**config.mk**
```make
export PLATFORM = asap7
export DESIGN_NAME = bcd_counter_n
export DESIGN_NICKNAME = d
export VERILOG_FILES = /design/src/rtl/bcd_counter_n.sv
export SDC_FILE = /design/constraint.sdc
export NUM_CORES = 1
export LEC_CHECK = 0
export BUFFER_PORTS_ARGS = -buffer_cell BUFx2_ASAP7_75t_R
export CORE_ASPECT_RATIO = 1.75
export CORE_MARGIN = 2
export CORE_UTILIZATION = 38
export CORNER = BC
export DETAILED_ROUTE_END_ITERATION = 10
export PLACE_DENSITY = 0.62
export SLEW_MARGIN = 10
export SYNTH_ARGS = -nofsm -noshare
export SYNTH_HDL_FRONTEND = slang
export SYNTH_SLANG_ARGS = --single-unit
```
**constraint.sdc**
```tcl
# times in ps, capacitances in fF
create_clock -name CLOCK_50 -period 260 [get_ports CLOCK_50]
set_clock_uncertainty 20 [all_clocks]
set_input_delay 26 -clock CLOCK_50 [delete_from_list [all_inputs] [get_ports CLOCK_50]]
set_output_delay 26 -clock CLOCK_50 [all_outputs]
set_load 2 [all_outputs]
```
**src/rtl/bcd_counter_n.sv**
```systemverilog
`default_nettype none
// ============================================================================
// Module   : bcd_counter_n
// Purpose  : N-digit BCD up/down counter with built-in tick prescaler and
//            per-digit active-low seven-segment decode. The count is held
//            natively in BCD, so no binary-to-BCD conversion is needed.
// Ports    : CLOCK_50  - system clock, rising edge
//            RESET_N   - asynchronous active-low reset
//            EN        - count enable, sampled on TICK cycles
//            DOWN      - 0 = count up, 1 = count down
//            CLR       - synchronous clear of count and prescaler
//            LOAD      - synchronous load of LOAD_VAL (digits clamped to 9)
//            LOAD_VAL  - BCD load value, digit i in [4i+3:4i]
//            BCD       - current count, digit 0 least significant
//            HEX       - active-low {g,f,e,d,c,b,a} per digit, digit i in [7i+6:7i]
//            TICK      - prescaler pulse (one count step per DIV clocks)
//            OVF       - one-cycle flag after a step that hit a limit
// Revision : 1.0 - initial release
// ============================================================================
module bcd_counter_n #(
    parameter int unsigned DIGITS = 5,
    parameter int unsigned DIV    = 50000,
    parameter bit          WRAP   = 1'b1
) (
    input  logic                  CLOCK_50,
    input  logic                  RESET_N,
    input  logic                  EN,
    input  logic                  DOWN,
    input  logic                  CLR,
    input  logic                  LOAD,
    input  logic [4*DIGITS-1:0]   LOAD_VAL,
    output logic [4*DIGITS-1:0]   BCD,
    output logic [7*DIGITS-1:0]   HEX,
    output logic                  TICK,
    output logic                  OVF
);

    // Prescaler is at least one bit wide so DIV = 1 still elaborates;
    // in that case PRE_MAX = 0 and TICK is permanently high.
    localparam int unsigned     PRE_W   = (DIV > 1) ? $clog2(DIV) : 1;
    localparam logic [PRE_W-1:0] PRE_MAX = PRE_W'(DIV - 1);

    // ------------------------------------------------------------------------
    // Seven-segment decode, active low {g,f,e,d,c,b,a}. Non-decimal codes
    // cannot occur in the count register but decode to blank for safety.
    // ------------------------------------------------------------------------
    function automatic logic [6:0] seg7(input logic [3:0] d);
        logic [6:0] s;
        case (d)
            4'd0:    s = 7'b1000000;
            4'd1:    s = 7'b1111001;
            4'd2:    s = 7'b0100100;
            4'd3:    s = 7'b0110000;
            4'd4:    s = 7'b0011001;
            4'd5:    s = 7'b0010010;
            4'd6:    s = 7'b0000010;
            4'd7:    s = 7'b1111000;
            4'd8:    s = 7'b0000000;
            4'd9:    s = 7'b0010000;
            default: s = 7'b1111111;
        endcase
        return s;
    endfunction

    // ------------------------------------------------------------------------
    // State
    // ------------------------------------------------------------------------
    logic [PRE_W-1:0]    pre_q, pre_d;
    logic [4*DIGITS-1:0] bcd_q, bcd_d;
    logic                ovf_q, ovf_d;

    // ------------------------------------------------------------------------
    // Per-digit arithmetic. Carry/borrow ripple through all digits in one
    // cycle: digit i changes only when every lower digit is at its rollover
    // value (9 going up, 0 going down). The final carry/borrow out is the
    // limit condition (all 9s / all 0s).
    // ------------------------------------------------------------------------
    logic [DIGITS:0]     w_carry;
    logic [DIGITS:0]     w_borrow;
    logic [4*DIGITS-1:0] w_inc;
    logic [4*DIGITS-1:0] w_dec;
    logic [4*DIGITS-1:0] w_load_clamped;

    assign w_carry[0]  = 1'b1;
    assign w_borrow[0] = 1'b1;

    for (genvar i = 0; i < DIGITS; i++) begin : g_digit
        logic [3:0] w_d;
        logic [3:0] w_ld;
        logic       w_is9;
        logic       w_is0;

        assign w_d   = bcd_q[4*i +: 4];
        assign w_ld  = LOAD_VAL[4*i +: 4];
        assign w_is9 = (w_d == 4'd9);
        assign w_is0 = (w_d == 4'd0);

        assign w_carry[i+1]  = w_carry[i]  & w_is9;
        assign w_borrow[i+1] = w_borrow[i] & w_is0;

        assign w_inc[4*i +: 4] = !w_carry[i]  ? w_d :
                                 (w_is9 ? 4'd0 : w_d + 4'd1);
        assign w_dec[4*i +: 4] = !w_borrow[i] ? w_d :
                                 (w_is0 ? 4'd9 : w_d - 4'd1);

        // Out-of-range load digits saturate to 9 so the register never
        // holds a non-decimal code.
        assign w_load_clamped[4*i +: 4] = (w_ld > 4'd9) ? 4'd9 : w_ld;

        assign HEX[7*i +: 7] = seg7(w_d);
    end : g_digit

    logic w_at_limit;
    logic [4*DIGITS-1:0] w_step_val;

    // Ripple from all 9s naturally yields all 0s (and all 0s yields all 9s
    // going down), so the wrap value needs no special case.
    assign w_at_limit = DOWN ? w_borrow[DIGITS] : w_carry[DIGITS];
    assign w_step_val = DOWN ? w_dec : w_inc;

    // ------------------------------------------------------------------------
    // Prescaler tick
    // ------------------------------------------------------------------------
    assign TICK = (pre_q == PRE_MAX);

    // ------------------------------------------------------------------------
    // Next-state: CLR > LOAD > step > hold
    // ------------------------------------------------------------------------
    always_comb begin
        pre_d = pre_q;
        bcd_d = bcd_q;
        ovf_d = 1'b0;

        if (CLR) begin
            pre_d = '0;
            bcd_d = '0;
        end else begin
            pre_d = TICK ? '0 : pre_q + PRE_W'(1);

            if (LOAD) begin
                bcd_d = w_load_clamped;
            end else if (TICK && EN) begin
                if (w_at_limit) begin
                    ovf_d = 1'b1;
                    if (WRAP) begin
                        bcd_d = w_step_val;
                    end
                end else begin
                    bcd_d = w_step_val;
                end
            end
        end
    end

    always_ff @(posedge CLOCK_50 or negedge RESET_N) begin
        if (!RESET_N) begin
            pre_q <= '0;
            bcd_q <= '0;
            ovf_q <= 1'b0;
        end else begin
            pre_q <= pre_d;
            bcd_q <= bcd_d;
            ovf_q <= ovf_d;
        end
    end

    assign BCD = bcd_q;
    assign OVF = ovf_q;

endmodule : bcd_counter_n
`default_nettype wire

```
---- Word-level counts from Yosys, hierarchy flattened ----
Memories as Yosys holds them, arrays and structs flattened.
Index checks and enable logic that the tools add are counted.
cells by class
  multiply operators ...................... 0
  add/sub/neg operators ................... 11
  equal/unequal tests ..................... 10
  multiplexer cells ....................... 34
  shift operators ......................... 0
  divide/modulo/power cells ............... 0
  bitwise gates (word level) .............. 8
  order comparisons ....................... 5
  reductions and logical operators ........ 15
operators by type and width
  kind                     count
  $mux W4                  23
  $mux W20                 4
  $mux W16                 2
  $add A4 B1 Y4 const B    5
  $eq A4 B4 Y1 const B     5
  $gt A4 B4 Y1 const B     5
  $logic_not A4 Y1         5
  $sub A4 B1 Y4 const B    5
  $add A16 B1 Y16 const B  1
  $eq A16 B16 Y1 const B   1
  $ne A4 B2 Y1 const B     4
  $reduce_bool A4 Y1       4
  $reduce_and A3 Y1        4
  $and A1 B1 Y1            8
  $mux W1                  5
  $reduce_bool A3 Y1       1
  $logic_and A1 B1 Y1      1
word-level totals
  memory bits (read-only) ................. 560
  bits in latches ......................... 0
  output and inout port bits .............. 57
  register bits ........................... 37
  bits in writable memories ............... 0
  memories ................................ 5
memories
  name             depth  width  rd ports  clocked after memory_dff  write ports  RTL line  source
  (no name shown)  16     7      1         0                         0            49        case (d)
  (no name shown)  16     7      1         0                         0            49
  (no name shown)  16     7      1         0                         0            49
  (no name shown)  16     7      1         0                         0            49
  (no name shown)  16     7      1         0                         0            49

---- Logic depth before layout (Yosys ltp) ----
Gate-level depths: netlist of run 1.
  depth in word-level cells ............... 10
  depth in mapped cells ................... 7
  gate-level depth less buffers ........... 6

---- Worst setup path before layout of run 1 ----
Ideal clock, no wire load.
  path kind ............................... register to register
  start point ............................. register pre_q[0]
  end point ............................... register pre_q[15]
  clock period less this slack ............ 256.6 ps
  path buffers ............................ 0
  stages on the path, launching flop included .. 7
  data arrival time ....................... 222.0 ps
  setup slack ............................. 3.4 ps
  data required time ...................... 225.4 ps
  cells stage by stage .................... DFFASRHQNx1 OR4x2 OR4x2 OR4x2 OR3x2 XNOR2x1 AND2x4
on the way
  cells in the longest elaborated chain, start to end .. 3
ends and longest elaborated chain
  item                                                      RTL line  source
  from (decl)                                               68        logic [PRE_W-1:0] pre_q, pre_d;
  from (signal assigned)                                    161       pre_q <= pre_d;
  $add A16 B1 Y16 / $eq A16 B16 Y1 (equally long branches)  138, 124
  $mux W16 *                                                138       pre_d = TICK ? '0 : pre_q + PRE_W'(1);
  $mux W16 *                                                134       if (CLR) begin
  net pre_d[15]                                             68
Mark *: on every way through the listed nets, which the timed path passes. The rest lies on a longest branch.
A chain may end at the register's enable or synchronous reset.

---- Final worst setup path of run 1 ----
  start point ............................. register bcd_q[7] (netlist: BCD[7])
  end point ............................... output HEX[13]
on the way
  cells in the longest elaborated chain, start to end .. 1
ends and longest elaborated chain
  item                    RTL line  source
  from (decl)             69        logic [4*DIGITS-1:0] bcd_q, bcd_d;
  from (signal assigned)  158       bcd_q <= '0;
  from (signal assigned)  162       bcd_q <= bcd_d;
  $mem_v2 Z16 W7          --
  to (decl)               33        output logic [7*DIGITS-1:0] HEX,
Every way passes these cells.

==> flow_metrics.env, run 1 <==
export IMPL_yosys_warnings=1
export IMPL_path_clk_slew_ps=18
export IMPL_place_worst_setup_slack_ps=13.16
export IMPL_irDropWorstVdd_uv=3676
export IMPL_grt_ovfl_total=0
export IMPL_synth_area_leaders="DFFASRHQNx1 (26%), AO21x1 (7.8%), OA21x2 (6.5%)"
export IMPL_root_buffer="BUFx4"
export IMPL_die_w_um=13.07
export IMPL_ys_types=41
export IMPL_final_core_util_pct=48.65
export IMPL_yosysMostFrequentCell="AO21x1"
export IMPL_drcViolationCount=0
export IMPL_worst_slew_pin_slew_ps=108.6
export IMPL_hpwl_um=1136
export IMPL_p_per_area_mw_per_mm2=11460
export IMPL_area_growth_syn_to_layout_pct=24.94
export IMPL_path_cells="BUFx3 -> INVx1 -> OA21x2 -> OR3x1 -> BUFx2"
export IMPL_diodes=0
export IMPL_synth_top_area_cell="DFFASRHQNx1"
export IMPL_grt_pass1_wl_um=2308
export IMPL_place_congestion=0.5524
export IMPL_finalSetupTns_ps=0
export IMPL_portBuffers=82
export IMPL_critPathCaptureType="output port"
export IMPL_grtUsageTotal_pct=6.743
export IMPL_synthArstFlopShare_pct=100.0
export IMPL_ctsLongestPathBuffers=2
export IMPL_num_io_pins=83
export IMPL_min_path_type="in2reg"
export IMPL_postRouteAntennaNets=0
export IMPL_cp_slowest_stage_delay_ps=55
export IMPL_hold_viol_final=0
export IMPL_critical_path_class="reg2out"
export IMPL_rsz0062_at_grt="no"
export IMPL_wl_m4_um=121
export IMPL_drt_pass1_iter_count=4
export IMPL_synth_top_cell_area_share_pct=25.66
export IMPL_wirelength_um=1442
export IMPL_tritoncts="done"
export IMPL_synth_area_per_cell_um2=0.1178
export IMPL_htreeDepth=2
export IMPL_vias_per_cell=6.877
export IMPL_fin_crit_ps=250.7
export IMPL_wl_m3_um=790
export IMPL_grt_max_degree=33
export IMPL_cts_buffers=5
export IMPL_syn_inst=464
export IMPL_wl_m2_um=449
export IMPL_drt_iter0_markers=130
export IMPL_synth_top_flop_cell="DFFASRHQNx1"
export IMPL_placementRows=58
export IMPL_fin_crit_sh_pct=96.42
export IMPL_final_nets=632
export IMPL_vias=4972
export IMPL_setup_slack_ps=9.306
export IMPL_initial_core_util_pct=38.94
export IMPL_critical_path_required_ps=214
export IMPL_clk_latency_ps=43
export IMPL_crit_fanout=10
export IMPL_slew_violations=0
export IMPL_drive_gt1_share_pct=40.53
export IMPL_syn_cell_area_um2=54.66
export IMPL_die_area_um2=259.6
export IMPL_wl_per_cell_um=1.994
export IMPL_power_leakage_uw=0.03857
export IMPL_ys_top_cells_by_count="AO21x1 (49), BUFx2 (37), DFFASRHQNx1 (37)"
export IMPL_slew_headroom_pct=66.06
export IMPL_setup_violations=0
export IMPL_cpMaxStageDelayCell="DFFASRHQNx1"
export IMPL_critPathLaunchType="register"
export IMPL_grt_pass1_vias=4738
export IMPL_ys_seq_area_share_pct=25.66
export IMPL_max_freq_ghz=3.989
export IMPL_status="complete, no violations"
export IMPL_cts_sinks=37
export IMPL_die_y_um=19.87
export IMPL_ys_ff_latch=37
export IMPL_drv_cap=0
export IMPL_critPathArrivalTime_ps=205
export IMPL_core_area_um2=140.4
==> worst max-delay path: cells and delay by family, from the launching register on <==
family	cells	cell delay [ps]
and+or+nand+nor	1	20
DFF	1	55
buffers and inverters	3	63
AOI/OAI and AO/OA	1	22
==> cell type report <==
| cell class | instances | area [µm²] |
|---|---|---|
| clock buffer | 6 | 0.6853 |
| clock inverter | 2 | 0.1604 |
| fill | 813 | 72.08 |
| inverter | 34 | 1.531 |
| multi-input combinational | 354 | 36.30 |
| sequential | 37 | 14.03 |
| tap | 116 | 3.383 |
| tie | 37 | 1.618 |
| timing repair buffer | 137 | 10.59 |
==> registers in the layout (all words and copies together), names as in the netlist <==
| signal | count |
|---|---|
| BCD | 20 |
| OVF | 1 |
| pre_q | 16 |
==> path summary, 6_finish.rpt <==
kind / start / end / slack [ps] / depth (start not counted)
max: BCD[7] / HEX[13] / 9 / 5
min: LOAD_VAL[12] / BCD[12] / 1 / 3
max reg2reg: pre_q[2] / pre_q[15] / 10 / 6
min reg2reg: pre_q[2] / pre_q[2] / 31 / 2
max in group asynchronous: RESET_N / BCD[17] / 166 / 4
min in group asynchronous: RESET_N / BCD[3] / 4 / 3
==> cell families (layout without fill, tap and decap cells) <==
kind of cell	count (synthesis)	in the layout	share of synthesized area (%)
and+or+nand+nor	185	185	31.93
AOI/OAI and AO/OA	157	157	30.94
buffers and inverters	72	179	7.842
DFF	37	37	25.66
xor gates and xnor gates	12	12	3.548
other	1	37	0.08002
==> per-layer routing <==
layer  share of wire (%)  up-vias  global-route usage (%)
M4                   8.4       59                   1.402
M7                     0        -                       0
M1                     -     1906                       -
M3                    55      297                   15.50
M2                    31     2710                   13.05
M6                     0        0                       0
M5                   5.6        0                   2.374
==> placed cells by master, fill, tap and decap left out, types with 3 or more instances in the layout <==
master and n:
INVx2 3, AND4x1 17, AO21x1 49, XOR2x2 5
AO32x1 6, AND2x2 21, BUFx4 5, OR3x1 21
OAI21x1 19, TIEHIx1 37, AND5x1 4, BUFx3 36
OR2x2 5, NOR2x1 28, OR4x2 3, OR4x1 11
XNOR2x2 6, AO221x1 3, NAND2x1 36, AND3x1 28
INVx1 31, OAI22x1 4, AOI21x1 14, OA211x2 14
AO22x1 9, DFFASRHQNx1 37, OA21x2 35, BUFx2 100
==> power breakdown <==
part	total (µW)	internal, µW	switching, µW
logic	464	219	245
registers	172	156	16.1
clock network	146	67.8	78.4
==> through the flow <==
step	hold WS, ps	area, µm²	power (µW)	cells
2_1_floorplan	-10.90	56.24	516.8	500
3_3_place_gp	29.68	66.11	633.0	697
3_5_place_dp	30.98	66.11	635.8	697
4_1_cts	0.08874	68.28	787.4	723
5_1_grt	0.04667	68.29	813.7	723
6_report	1.387	68.29	782.4	723
==> what timing repair did <==
| item | in CTS | in global routing |
|---|---|---|
| pin swaps | 0 | 0 |
| hold buffers | 18 | 0 |
| endpoints found under the setup margin | 1 | 1 |
| gates resized for setup | 1 | 1 |
| setup buffers | 0 | 0 |
| hold endpoints to repair | 48 | 0 |
No activity file was read; power rests on OpenSTA's default activity.
==> run 2: changes to the inputs <==
--- a/config.mk
+++ b/config.mk
@@ -11,4 +11,5 @@
 export CORE_UTILIZATION = 38
 export CORNER = BC
+export CTS_CLUSTER_SIZE = 28
 export DETAILED_ROUTE_END_ITERATION = 10
 export PLACE_DENSITY = 0.62
==> constraint.sdc (replaced) <==
# times in ps, capacitances in fF
create_clock -name CLOCK_50 -period 260 [get_ports CLOCK_50]
set_clock_uncertainty 20 [all_clocks]
set_input_delay 52 -clock CLOCK_50 [delete_from_list [all_inputs] [get_ports CLOCK_50]]
set_output_delay 52 -clock CLOCK_50 [all_outputs]
set_load 2 [all_outputs]
==> run 2 against run 1 <==
Non-clock buffer count increased by 20. Count of clock-buffer cells in the layout up 2. Sequential cell count did not move. Critical path type unchanged. Highest routed layer unchanged.
==> flow_metrics.env, run 2 (synthesized netlist as in run 1, its figures left out) <==
export IMPL_cts_sinks=37
export IMPL_htreeDepth=2
export IMPL_cts_buffers=5
export IMPL_status="complete, no violations"
export IMPL_cp_slowest_stage_delay_ps=48
export IMPL_mostFrequentLayoutCells="BUFx2 (81), BUFx3 (64), AO21x1 (49), DFFASRHQNx1 (37), TIEHIx1 (37)"
export IMPL_hold_viol_final=0
export IMPL_critPathLaunchType="register"
export IMPL_critical_path_class="reg2out"
export IMPL_max_freq_ghz=3.888
export IMPL_swShare_pct=40.42
export IMPL_initial_core_util_pct=38.94
export IMPL_power_leakage_uw=0.04358
export IMPL_vias_per_cell=6.879
export IMPL_cts_hold_buf=0
export IMPL_critPathArrivalTime_ps=185
export IMPL_cpMaxStageDelayCell="DFFASRHQNx1"
export IMPL_slew_violations=0
export IMPL_critPathCaptureType="output port"
export IMPL_die_w_um=13.07
export IMPL_tritoncts="done"
export IMPL_area_growth_syn_to_layout_pct=30.94
export IMPL_final_common_cell="BUFx2"
export IMPL_r2r_cells=8
export IMPL_clk_latency_ps=42
export IMPL_setup_slack_ps=2.778
export IMPL_crit_fanout=5
export IMPL_crit_top_cell="BUFx3"
export IMPL_diodes=0
export IMPL_finalNonFillerCells=743
export IMPL_setup_violations=0
export IMPL_grt_ovfl_total=0
export IMPL_slew_headroom_pct=60.08
export IMPL_place_congestion=0.5690
export IMPL_grt_pass1_wl_um=2272
export IMPL_multi_input_area_um2=36.54
export IMPL_wirelength_um=1516
export IMPL_worst_slew_pin_slew_ps=127.7
export IMPL_grt_pass1_vias=4649
export IMPL_dp_cells=700
export IMPL_min_path_type="in2async"
export IMPL_n_fill_cell=797
export IMPL_fin_crit_ps=257.2
export IMPL_place_worst_setup_slack_ps=15.10
export IMPL_ff_latch_area_um2=14.03
export IMPL_core_area_um2=140.4
export IMPL_drcViolationCount=0
export IMPL_power_switching_uw=345.3
export IMPL_p_comb_share_pct=59.4
export IMPL_drt_iter0_markers=104
export IMPL_drv_cap=0
export IMPL_grt_max_degree=38
export IMPL_clkPwrFrac_pct=20.8
export IMPL_grtUsageTotal_pct=6.669
export IMPL_ctsLongestPathBuffers=2
export IMPL_path_cells="BUFx3 -> AND2x2 -> BUFx3 -> AO21x1 -> NAND2x1 -> BUFx2"
export IMPL_root_buffer="BUFx4"
export IMPL_largest_register_ffs=20
export IMPL_postRouteAntennaNets=0
export IMPL_placementRows=58
export IMPL_p_seq_share_pct=19.7
export IMPL_die_area_um2=259.6
export IMPL_drt_pass1_iter_count=4
export IMPL_vias=5111
export IMPL_final_nets=652
export IMPL_portBuffers=82
export IMPL_irDropWorstVdd_uv=3632
export IMPL_wl_per_cell_um=2.040
export IMPL_fin_crit_sh_pct=98.93
export IMPL_p_int_uw=508.9
export IMPL_p_per_area_mw_per_mm2=11940
export IMPL_drive_gt1_share_pct=44.34
export IMPL_die_y_um=19.87
export IMPL_path_clk_slew_ps=17
export IMPL_num_io_pins=83
export IMPL_hpwl_um=1186
export IMPL_critical_path_required_ps=188
## run 2: cell count changes in the layout (fill, tap and decap cells not counted), sizes merged
cell	before	now
BUF	143	165
INV	36	34
## run 2: power by group through the flow
stage	logic (µW)	registers, µW	clock network [µW]
finish	508	169	178
global route	528	169	186
CTS	484	168	179
detailed placement	464	175	0
global placement	461	174	0
floorplan	348	168	0
## run 2: final timing paths
check	startpoint	to	slack [ps]
setup / recovery	BCD[2]	HEX[4]	3
hold / removal	RESET_N	BCD[9]	10
setup reg to reg	BCD[3]	BCD[17]	6
hold reg to reg	pre_q[14]	pre_q[14]	31
max in group asynchronous	RESET_N	pre_q[1]	185
min in group CLOCK_50	LOAD_VAL[9]	BCD[9]	19
## run 2: final cells by class
cell class	instances	area share [%]
repair buffers	157	18.48
multi-input cells	354	51.05
tie cells	37	2.261
clock buffers	8	1.528
inverters	34	2.363
well taps	116	4.726
flip-flops and latches	37	19.60
## run 2: what timing repair did
action | in CTS | in global routing
endpoints found under the setup margin | 17 | 11
cloned | 0 | 2
gates resized for setup | 19 | 19
setup buffers | 11 | 22
pin swaps | 0 | 1
## run 2: worst max-delay path: cells and delay by family, from the launching register on
kind                   cells  cell delay [ps]
buffers and inverters      3               52
DFF                        1               48
and+or+nand+nor            2               22
AOI/OAI and AO/OA          1               19
## run 2: through the flow
step | cell area [µm²] | TNS, ps | power, µW | hold slack, ps | util (%)
4_1_cts | 68.85 | -1.219 | 830.8 | 11.56 | 49.04
2_1_floorplan | 56.24 | 0 | 516.8 | 15.10 | -
5_1_grt | 71.57 | -4.080 | 883.9 | 12.30 | 50.99
3_5_place_dp | 66.31 | 0 | 638.5 | 30.77 | 47.24
6_report | 71.57 | 0 | 854.2 | 9.731 | 50.99
3_3_place_gp | 66.31 | 0 | 635.7 | 29.65 | 47.24
## run 2: layer usage
layer / routed length [µm] / share of wire [%] / track usage, % / vias to the layer above
M1: - / - / - / 1947
M4: 120 / 7.9 / 1.293 / 64
M7: 0 / 0 / 0 / -
M6: 0 / 0 / 0 / 0
M2: 460 / 30 / 12.09 / 2789
M5: 79 / 5.2 / 2.358 / 0
M3: 856 / 56 / 16.05 / 311
==> run 3: changes to the inputs <==
- CORE_MARGIN: 2 -> unset
- SETUP_SLACK_MARGIN: unset -> 15.0
==> run 3 against run 2 <==
First-iteration DRC count shrank 0.96%. Sequential share of layout area shrank 2.2 points. Core utilization grew 6.1 points. Register-to-register slack gained 3 ps. Final cell count grew 8.7%. Fmax grew 0.74%. Critical path depth is the same. Global-route usage grew 2.6 points. Worst hold slack lost 1.2 ps. Via count grew 6.9%. Critical endpoint is now HEX[19].
==> flow_metrics.env, run 3 (synthesized netlist as in run 1, its figures left out) <==
export IMPL_status="complete, no violations"
export IMPL_holdWs_ps=8.580
export IMPL_dpl_instance_area_um2=66.54
export IMPL_final_common_cell="BUFx3"
export IMPL_vias=5465
export IMPL_p_seq_share_pct=17.8
export IMPL_htreeDepth=2
export IMPL_critPathLaunchType="register"
export IMPL_portBuffers=82
export IMPL_rsz0062_at_grt="yes"
export IMPL_path_clk_slew_ps=21
export IMPL_slew_headroom_pct=59.42
export IMPL_setup_slack_ps=4.680
export IMPL_p_per_area_mw_per_mm2=11840
export IMPL_initial_core_util_pct=38.71
export IMPL_setup_violations=0
export IMPL_crit_fanout=4
export IMPL_irDropWorstVdd_uv=3521
export IMPL_p_int_uw=572.4
export IMPL_tritoncts="done"
export IMPL_worst_slew_pin_slew_ps=129.9
export IMPL_final_core_util_pct=57.13
export IMPL_grt_pass1_wl_um=2389
export IMPL_num_io_pins=83
export IMPL_critical_path_class="reg2out"
export IMPL_cp_slowest_stage_delay_ps=48
export IMPL_r2r_end="BCD[12]"
export IMPL_fin_crit_sh_pct=98.20
export IMPL_path_cells="BUFx3 -> BUFx6f -> NAND2x2 -> OA211x2 -> INVx1 -> BUFx3"
export IMPL_grtUsageTotal_pct=9.225
export IMPL_grt_max_degree=38
export IMPL_drt_pass1_iter_count=4
export IMPL_root_buffer="BUFx4"
export IMPL_cts_hold_buf=0
export IMPL_crit_top_cell="BUFx3"
export IMPL_die_w_um=11.07
export IMPL_finalSetupTns_ps=0
export IMPL_max_freq_ghz=3.917
export IMPL_regToRegSetupSlack_ps=9
export IMPL_diodes=0
export IMPL_power_switching_uw=382.5
export IMPL_cts_sinks=37
export IMPL_slew_violations=0
export IMPL_largest_register_ffs=20
export IMPL_drcViolationCount=0
export IMPL_critical_path_required_ps=188
export IMPL_placementRows=58
export IMPL_fin_crit_ps=255.3
export IMPL_die_area_um2=197.7
export IMPL_cpMaxStageDelayCell="DFFASRHQNx1"
export IMPL_final_area_um2=80.69
export IMPL_grt_pass1_vias=5011
export IMPL_postRouteAntennaNets=0
export IMPL_drv_cap=0
export IMPL_hpwl_um=1097
export IMPL_swShare_pct=40.06
export IMPL_ctsLongestPathBuffers=2
export IMPL_vias_per_cell=6.764
export IMPL_drive_gt1_share_pct=53.03
export IMPL_cpLargestDelayFamily="buffers and inverters"
export IMPL_clkPwrFrac_pct=18.1
export IMPL_critPathCaptureType="output port"
export IMPL_mostFrequentLayoutCells="BUFx3 (128), BUFx2 (55), AO21x1 (49), BUFx6f (38)"
export IMPL_final_nets=717
export IMPL_core_area_um2=141.2
export IMPL_die_y_um=17.87
export IMPL_hold_viol_final=0
export IMPL_drt_iter0_markers=103
export IMPL_clk_latency_ps=44
export IMPL_min_path_type="in2async"
export IMPL_wirelength_um=1578
export IMPL_critical_path_buf_inv_count=4
export IMPL_place_worst_setup_slack_ps=15.79
export IMPL_p_comb_share_pct=64.1
export IMPL_reg2reg_from="BCD[10]"
export IMPL_grt_ovfl_total=0
export IMPL_cts_buffers=5
export IMPL_power_leakage_uw=0.05495
export IMPL_r2r_cells=9
export IMPL_place_congestion=0.5763
export IMPL_area_growth_syn_to_layout_pct=47.61
export IMPL_critPathArrivalTime_ps=183
export IMPL_wl_per_cell_um=1.953
[run 3: changes by cell type in the layout (fill, tap and decap cells not counted), moves of 4 or more]
cell | previous run | this run
INVx1 | 23 | 13
BUFx3 | 64 | 128
INVx2 | 9 | 13
NOR2x2 | 2 | 9
NAND2x1 | 33 | 29
BUFx6f | 11 | 38
AND2x2 | 21 | 16
BUFx2 | 81 | 55
NAND2x2 | 3 | 7
NOR2x1 | 27 | 21
AND2x4 | 1 | 6
AND3x1 | 28 | 24
[run 3: per-stage QoR]
stage	power, µW	cells
2_1_floorplan	516.8	500
3_3_place_gp	636.7	700
3_5_place_dp	639.2	700
4_1_cts	914.8	777
5_1_grt	982.2	808
6_report	954.9	808
[run 3: worst reg2reg max path, stage delays in order, from the launching register on]
cell         delay (ps)
DFFASRHQNx1          48
BUFx3                18
BUFx6f               12
BUFx6f               11
AND4x1               22
AND3x1               23
AO32x1               25
AND2x2               18
XNOR2x2              20
OA211x2              18
[run 3: power groups by stage]
| stage | Combinational (µW) | Clock [µW] | Sequential (µW) |
|---|---|---|---|
| after floorplan | 348 | 0 | 168 |
| after global placement | 461 | 0 | 176 |
| after detailed placement | 463 | 0 | 176 |
| after CTS | 572 | 173 | 170 |
| after global routing | 632 | 179 | 170 |
| final | 612 | 173 | 170 |
[run 3: worst max path at each step]
stage                end      from  slack, ps  cells after the start
2_1_floorplan  pre_q[15]  pre_q[0]          8                      6
3_3_place_gp     HEX[19]    BCD[9]         19                      5
3_5_place_dp     BCD[18]  pre_q[2]         16                      6
4_1_cts          HEX[20]   BCD[11]          2                      5
5_1_grt          HEX[17]   BCD[11]      -0.08                      6
6_report         HEX[19]   BCD[10]          5                      6
[run 3: area by class of cell]
| class | count | area, µm² |
|---|---|---|
| clock inverters | 1 | 0.1021 |
| repair buffers | 221 | 20.75 |
| inverters | 34 | 1.968 |
| clock buffers | 7 | 0.9185 |
| well taps | 116 | 3.383 |
| tie cells | 37 | 1.618 |
| fillers | 776 | 60.54 |
| multi-input cells | 355 | 37.92 |
| flip-flops and latches | 37 | 14.03 |
[run 3: per-layer routing]
metal	routed length (µm)	track usage (%)	vias to the layer above
M3	921	22.80	320
M1	-	-	2078
M6	0	0	0
M5	49	2.419	0
M4	111	1.669	59
M2	494	17.09	3008
M7	0	0	-
[run 3: timing repair]
action / in CTS / in global routing
hold endpoints to repair: 0 / 0
setup buffers: 67 / 29
pin swaps: 27 / 27
setup endpoints to repair: 45 / 51
cloned: 2 / 2
resized for setup: 91 / 40
